**src/rtl/cpu_core.sv**
```systemverilog
// Minimal 6502-style core: one memory read per clock, a subset of implied,
// immediate and ADC addressing modes, binary arithmetic only.
module cpu_core (
  input  logic        clk_ph1,
  input  logic        rst,
  input  logic [7:0]  Data_bus,
  output logic [15:0] Addr_bus,
  output logic [7:0]  IR_dbg,
  output logic [7:0]  AC_dbg,
  output logic [7:0]  X_dbg,
  output logic [7:0]  Y_dbg,
  output logic [7:0]  P_dbg,
  output logic [15:0] PC_dbg,
  output logic [2:0]  cycle_dbg
);

  typedef enum logic [2:0] {
    CYC0 = 3'd0,
    CYC1 = 3'd1,
    CYC2 = 3'd2,
    CYC3 = 3'd3,
    CYC4 = 3'd4
  } cyc_t;

  typedef enum logic [2:0] {
    M_IMPL,
    M_IMM,
    M_ZP,
    M_ZPX,
    M_ABS,
    M_ABSX
  } mode_t;

  typedef enum logic [1:0] {
    DST_NONE,
    DST_A,
    DST_X,
    DST_Y
  } dst_t;

  cyc_t        state, state_next;
  logic [15:0] pc, pc_next;
  logic [7:0]  ir, ir_next;
  logic [7:0]  a, a_next;
  logic [7:0]  x, x_next;
  logic [7:0]  y, y_next;
  logic [7:0]  adl, adl_next;
  logic [7:0]  adh, adh_next;
  logic        flag_n, flag_n_next;
  logic        flag_v, flag_v_next;
  logic        flag_z, flag_z_next;
  logic        flag_c, flag_c_next;

  logic [15:0] addr;
  logic        exec_alu;
  logic        exec_impl;

  mode_t       mode;
  logic [7:0]  alu_m;
  logic [8:0]  alu_sum;
  logic [7:0]  alu_res;
  logic        alu_v;
  logic [8:0]  idx_sum;

  dst_t        impl_dst;
  logic [7:0]  impl_res;
  logic        impl_c_wr;
  logic        impl_c_val;

  // IR is only meaningful from cycle 1 on; cycle 0 ignores the decode.
  always_comb begin
    mode = M_IMPL;
    case (ir)
      8'h69, 8'hE9: mode = M_IMM;
      8'h65:        mode = M_ZP;
      8'h75:        mode = M_ZPX;
      8'h6D:        mode = M_ABS;
      8'h7D:        mode = M_ABSX;
      default:      mode = M_IMPL;
    endcase
  end

  // SBC reuses the adder with the operand inverted, so carry acts as not-borrow.
  always_comb begin
    alu_m   = (ir == 8'hE9) ? ~Data_bus : Data_bus;
    alu_sum = {1'b0, a} + {1'b0, alu_m} + {8'h00, flag_c};
    alu_res = alu_sum[7:0];
    alu_v   = (a[7] ^ alu_res[7]) & (alu_m[7] ^ alu_res[7]);
    idx_sum = {1'b0, adl} + {1'b0, x};
  end

  always_comb begin
    impl_dst   = DST_NONE;
    impl_res   = 8'h00;
    impl_c_wr  = 1'b0;
    impl_c_val = 1'b0;
    case (ir)
      8'hE8: begin impl_dst = DST_X; impl_res = x + 8'd1; end
      8'hC8: begin impl_dst = DST_Y; impl_res = y + 8'd1; end
      8'hCA: begin impl_dst = DST_X; impl_res = x - 8'd1; end
      8'h88: begin impl_dst = DST_Y; impl_res = y - 8'd1; end
      8'hAA: begin impl_dst = DST_X; impl_res = a; end
      8'h8A: begin impl_dst = DST_A; impl_res = x; end
      8'hA8: begin impl_dst = DST_Y; impl_res = a; end
      8'h98: begin impl_dst = DST_A; impl_res = y; end
      8'h38: begin impl_c_wr = 1'b1; impl_c_val = 1'b1; end
      8'h18: begin impl_c_wr = 1'b1; impl_c_val = 1'b0; end
      default: ;
    endcase
  end

  always_comb begin
    state_next  = state;
    pc_next     = pc;
    ir_next     = ir;
    a_next      = a;
    x_next      = x;
    y_next      = y;
    adl_next    = adl;
    adh_next    = adh;
    flag_n_next = flag_n;
    flag_v_next = flag_v;
    flag_z_next = flag_z;
    flag_c_next = flag_c;
    addr        = pc;
    exec_alu    = 1'b0;
    exec_impl   = 1'b0;

    case (state)
      CYC0: begin
        addr       = pc;
        ir_next    = Data_bus;
        pc_next    = pc + 16'd1;
        state_next = CYC1;
      end
      CYC1: begin
        addr = pc;
        case (mode)
          M_IMPL: begin
            exec_impl  = 1'b1;
            state_next = CYC0;
          end
          M_IMM: begin
            pc_next    = pc + 16'd1;
            exec_alu   = 1'b1;
            state_next = CYC0;
          end
          default: begin
            adl_next   = Data_bus;
            pc_next    = pc + 16'd1;
            state_next = CYC2;
          end
        endcase
      end
      CYC2: begin
        case (mode)
          M_ZP: begin
            addr       = {8'h00, adl};
            exec_alu   = 1'b1;
            state_next = CYC0;
          end
          M_ZPX: begin
            addr       = {8'h00, adl};
            adl_next   = idx_sum[7:0];
            state_next = CYC3;
          end
          default: begin
            addr       = pc;
            adh_next   = Data_bus;
            pc_next    = pc + 16'd1;
            state_next = CYC3;
          end
        endcase
      end
      CYC3: begin
        state_next = CYC0;
        case (mode)
          M_ZPX: begin
            addr     = {8'h00, adl};
            exec_alu = 1'b1;
          end
          M_ABS: begin
            addr     = {adh, adl};
            exec_alu = 1'b1;
          end
          default: begin
            // A page crossing turns this read into a dummy and adds a cycle.
            addr = {adh, idx_sum[7:0]};
            if (idx_sum[8]) begin
              state_next = CYC4;
            end else begin
              exec_alu = 1'b1;
            end
          end
        endcase
      end
      CYC4: begin
        addr       = {adh + 8'd1, idx_sum[7:0]};
        exec_alu   = 1'b1;
        state_next = CYC0;
      end
      default: begin
        state_next = CYC0;
      end
    endcase

    if (exec_alu) begin
      a_next      = alu_res;
      flag_c_next = alu_sum[8];
      flag_v_next = alu_v;
      flag_z_next = (alu_res == 8'h00);
      flag_n_next = alu_res[7];
    end

    if (exec_impl) begin
      case (impl_dst)
        DST_A:   a_next = impl_res;
        DST_X:   x_next = impl_res;
        DST_Y:   y_next = impl_res;
        default: ;
      endcase
      if (impl_dst != DST_NONE) begin
        flag_n_next = impl_res[7];
        flag_z_next = (impl_res == 8'h00);
      end
      if (impl_c_wr) begin
        flag_c_next = impl_c_val;
      end
    end
  end

  always_ff @(posedge clk_ph1) begin
    if (rst) begin
      state  <= CYC0;
      pc     <= 16'h0000;
      ir     <= 8'h00;
      a      <= 8'h00;
      x      <= 8'h00;
      y      <= 8'h00;
      adl    <= 8'h00;
      adh    <= 8'h00;
      flag_n <= 1'b0;
      flag_v <= 1'b0;
      flag_z <= 1'b0;
      flag_c <= 1'b0;
    end else begin
      state  <= state_next;
      pc     <= pc_next;
      ir     <= ir_next;
      a      <= a_next;
      x      <= x_next;
      y      <= y_next;
      adl    <= adl_next;
      adh    <= adh_next;
      flag_n <= flag_n_next;
      flag_v <= flag_v_next;
      flag_z <= flag_z_next;
      flag_c <= flag_c_next;
    end
  end

  // B, D and I are fixed at their reset values (0, 0, 1); bit 5 reads as 1.
  assign Addr_bus  = rst ? 16'h0000 : addr;
  assign IR_dbg    = ir;
  assign AC_dbg    = a;
  assign X_dbg     = x;
  assign Y_dbg     = y;
  assign P_dbg     = {flag_n, flag_v, 1'b1, 1'b0, 1'b0, 1'b1, flag_z, flag_c};
  assign PC_dbg    = pc;
  assign cycle_dbg = state;

endmodule

```
**config.mk**
```make
export PLATFORM = ihp-sg13g2
export DESIGN_NAME = cpu_core
export DESIGN_NICKNAME = d
export VERILOG_FILES = /design/src/rtl/cpu_core.sv
export SDC_FILE = /design/constraint.sdc
export NUM_CORES = 1
export LEC_CHECK = 0
export BUFFER_PORTS_ARGS = -buffer_cell sg13g2_buf_2
export CORE_MARGIN = 20
export CORE_UTILIZATION = 61
export DETAILED_ROUTE_END_ITERATION = 6
export PLACE_DENSITY = 0.86
export SLEW_MARGIN = 20
export SYNTH_ARGS = -nofsm -noshare
export SYNTH_HDL_FRONTEND = slang
export SYNTH_SLANG_ARGS = --single-unit
```
**constraint.sdc**
```tcl
create_clock -name clk_ph1 -period 2.78 [get_ports clk_ph1]
set_input_delay 0.278 -clock clk_ph1 [delete_from_list [all_inputs] [get_ports clk_ph1]]
set_output_delay 0.278 -clock clk_ph1 [all_outputs]
set_load 0.02 [all_outputs]
```
==> out/results.ini <==
[final_layout]
multi_input_area_um2=6810
drive_gt1_share_pct=10.2
final_common_cell=nor2_1
syn2layout_area_growth_pct=11.0
antennaDiodeCount=0
final_util_pct=70.4
layout_common_cells=nor2_1 (91), nand2_1 (90), buf_2 (80), buf_1 (74), tiehi (73)
fillers=946
seqCellArea_um2=3480
num-nets-final=1031

[clock_tree]
cts_tree=done
cts_buffers=17
ctsResizeCount=0
cts-htree-levels=4
postCtsSetupBuffers=0
path_clk_slew_ps=30
cts-hold-fix-buffers=0
insertion_delay_ps=340
cts.root.buffer_cell=buf_4
cts.sinks=71
cts_buffer_depth=2

[floorplanning]
pin_count=85
row_count=35
floorplan.initialDensity_pct=63.4
core_area_um2=18000
dieArea_um2=31300
tapCellCount=0
die_h_um=177
die_width_um=177

[drt]
antenna_left=0
drt_iter0_drc=510
wl_um=26000
dr.pass1.iters=5
drt-vias-per-instance=6.40
drc=0
wire_per_inst_um=25.3
dr_total_vias=6575

[critical_path]
crit_type=flop to output port
critPathLaunchType=flop
rrSetupSlack_ps=500
crit_path_top_delay_cell=o21ai_1
reg2reg_depth=11
cp_data_arrival_time_ps=2100
reg2reg_to=flag_n
crit_fanout=8
worstPathCellList=buf_1 > nand2_1 > nor4_2 > inv_1 > o21ai_1 > a22oi_1 > a21oi_1 > buf_2
worst_setup_path_end_kind=output port
required_ps=2500
slowest_delay_ps=380
r2r-start=IR_dbg[7]

[sta]
drv_fanout=1
fin_skew_ps=7.09
finalHoldViolCount=0
rsz0062_at_grt=no
whs_ps=156
fin_crit_ps=2380
max_slew_margin_pct=77.8
tns_ps=0
fin_crit_sh_pct=85.6
setup_viol=0
tightest_slew_ps=557
fmax_ghz=0.420
slew_violations=0

[yosys]
synth_cell_types=37
yosys_warnings=1
ys_seq_area_share_pct=30.4
synth_comb_area_leader=simple AND/OR/NAND/NOR gates
ys_seq_elements=71
syn_area_um2=11400
synth-simple-area-share_pct=31.3
ys.flop_type=dfrbpq_1
synthMuxAreaShare_pct=3.33
avgSynthCellArea_um2=12.9
synth-xor-area-share_pct=8.37
synthCells=885
synth_compound_area_share_pct=16.6

[global_route]
grt_pass1_vias=6261
grt_usage_pct=11.2
grt_overflow=0
grt_first_pass_wirelength_um=41000
grt_max_degree=17
antenna_found_initial=0

[hold_path]
hold_depth=2
min_from=rst
hold_path_end=PC_dbg[14]
min_path_type=input port to flop

[placement]
gp_congestion=0.519
dpl.hpwl_um=20400
io_buffers=80

[power]
power.density_nw_per_um2=184
power_leakage_nw=383
power.total_mw=2.34
vdd_ir_drop_max_mv=3.44

[run_status]
status=finished with violations
violations=fanout limit

[job]
drv_cap=0

[flip-flops by register name, indices dropped and copies added (netlist names)]
register and cells:
AC_dbg 8, adh 8, X_dbg 8, flag_c 1
flag_n 1, flag_z 1, cycle_dbg 3, IR_dbg 8
adl 8, Y_dbg 8, PC_dbg 16, flag_v 1
[power breakdown]
| group | switching (mW) | internal, mW |
|---|---|---|
| Combinational | 0.117 | 0.0547 |
| Clock | 0.313 | 0.443 |
| Sequential | 0.00976 | 1.40 |
[metal layers]
| layer | GRT usage, % | wire, um | up-vias |
|---|---|---|---|
| Metal5 | 0 | 56 | - |
| Metal1 | - | - | 3290 |
| Metal3 | 17.4 | 11500 | 317 |
| Metal2 | 28.4 | 12500 | 2962 |
| Metal4 | 0.599 | 1910 | 6 |
[worst max-delay path by stage]
stage,endpoint,cells past startpoint,slack (ps),from
floorplan,AC_dbg[6],15,720,IR_dbg[3]
global placement,flag_z,11,650,IR_dbg[0]
detailed placement,flag_n,11,570,IR_dbg[0]
CTS,Addr_bus[1],8,390,IR_dbg[5]
global route,Addr_bus[6],8,200,IR_dbg[5]
finish,Addr_bus[1],8,400,IR_dbg[5]
[stage by stage]
step	cell area (um2)	cells	setup slack [ps]
final	12700	1028	400
after global placement	12300	1002	654
after CTS	12700	1028	387
after global routing	12700	1028	204
after floorplan	12000	958	719
after detailed placement	12300	1002	575
[logic make-up (layout without fill, tap and decap cells)]
| logic type | count (synthesis) | count (layout) |
|---|---|---|
| simple gates | 400 | 400 |
| compound gates | 187 | 187 |
| buf+inv | 138 | 208 |
| flops | 71 | 71 |
| xor+xnor | 66 | 66 |
| mux | 21 | 21 |
| other cells | 2 | 75 |
[worst max-delay path, delay by kind of cell (launching register included)]
kind	cells	cell delay, ps
simple gates	2	500
buf+inv	3	410
flops	1	210
compound gates	3	660
[cells in the mapped netlist (3+ instances only)]
master | instances | area share (%)
a21oi_1 | 62 | 4.9
a221oi_1 | 17 | 2.2
nor3_1 | 46 | 3.6
nand3_1 | 28 | 2.2
buf_1 | 93 | 5.9
or4_1 | 6 | 0.76
nor2b_1 | 21 | 1.7
nor4_2 | 4 | 0.76
nand2_1 | 90 | 5.7
nor4_1 | 8 | 0.76
or3_1 | 4 | 0.44
or2_1 | 7 | 0.56
nand4_1 | 24 | 2.3
and2_1 | 25 | 2.0
a21o_1 | 10 | 1.1
buf_2 | 8 | 0.63
buf_16 | 3 | 1.2
xor2_1 | 29 | 3.7
o21ai_1 | 57 | 4.5
mux2_1 | 21 | 3.3
and4_1 | 5 | 0.63
buf_4 | 5 | 0.63
and3_1 | 8 | 0.89
dfrbpq_1 | 71 | 30
nand3b_1 | 14 | 1.6
nor2_1 | 91 | 5.8
nand2b_1 | 16 | 1.3
a22oi_1 | 41 | 3.9
inv_1 | 27 | 1.3
xnor2_1 | 37 | 4.7
[area by class of cell]
cell class | count | share of cell area [%]
clock buffers | 17 | 3.09
clock inverters | 9 | 0.386
inverters | 28 | 1.21
multi-input cells | 674 | 53.7
flip-flops and latches | 71 | 27.4
tie cells | 75 | 4.29
repair buffers | 154 | 9.95
Power figures use the tool's default switching activity.
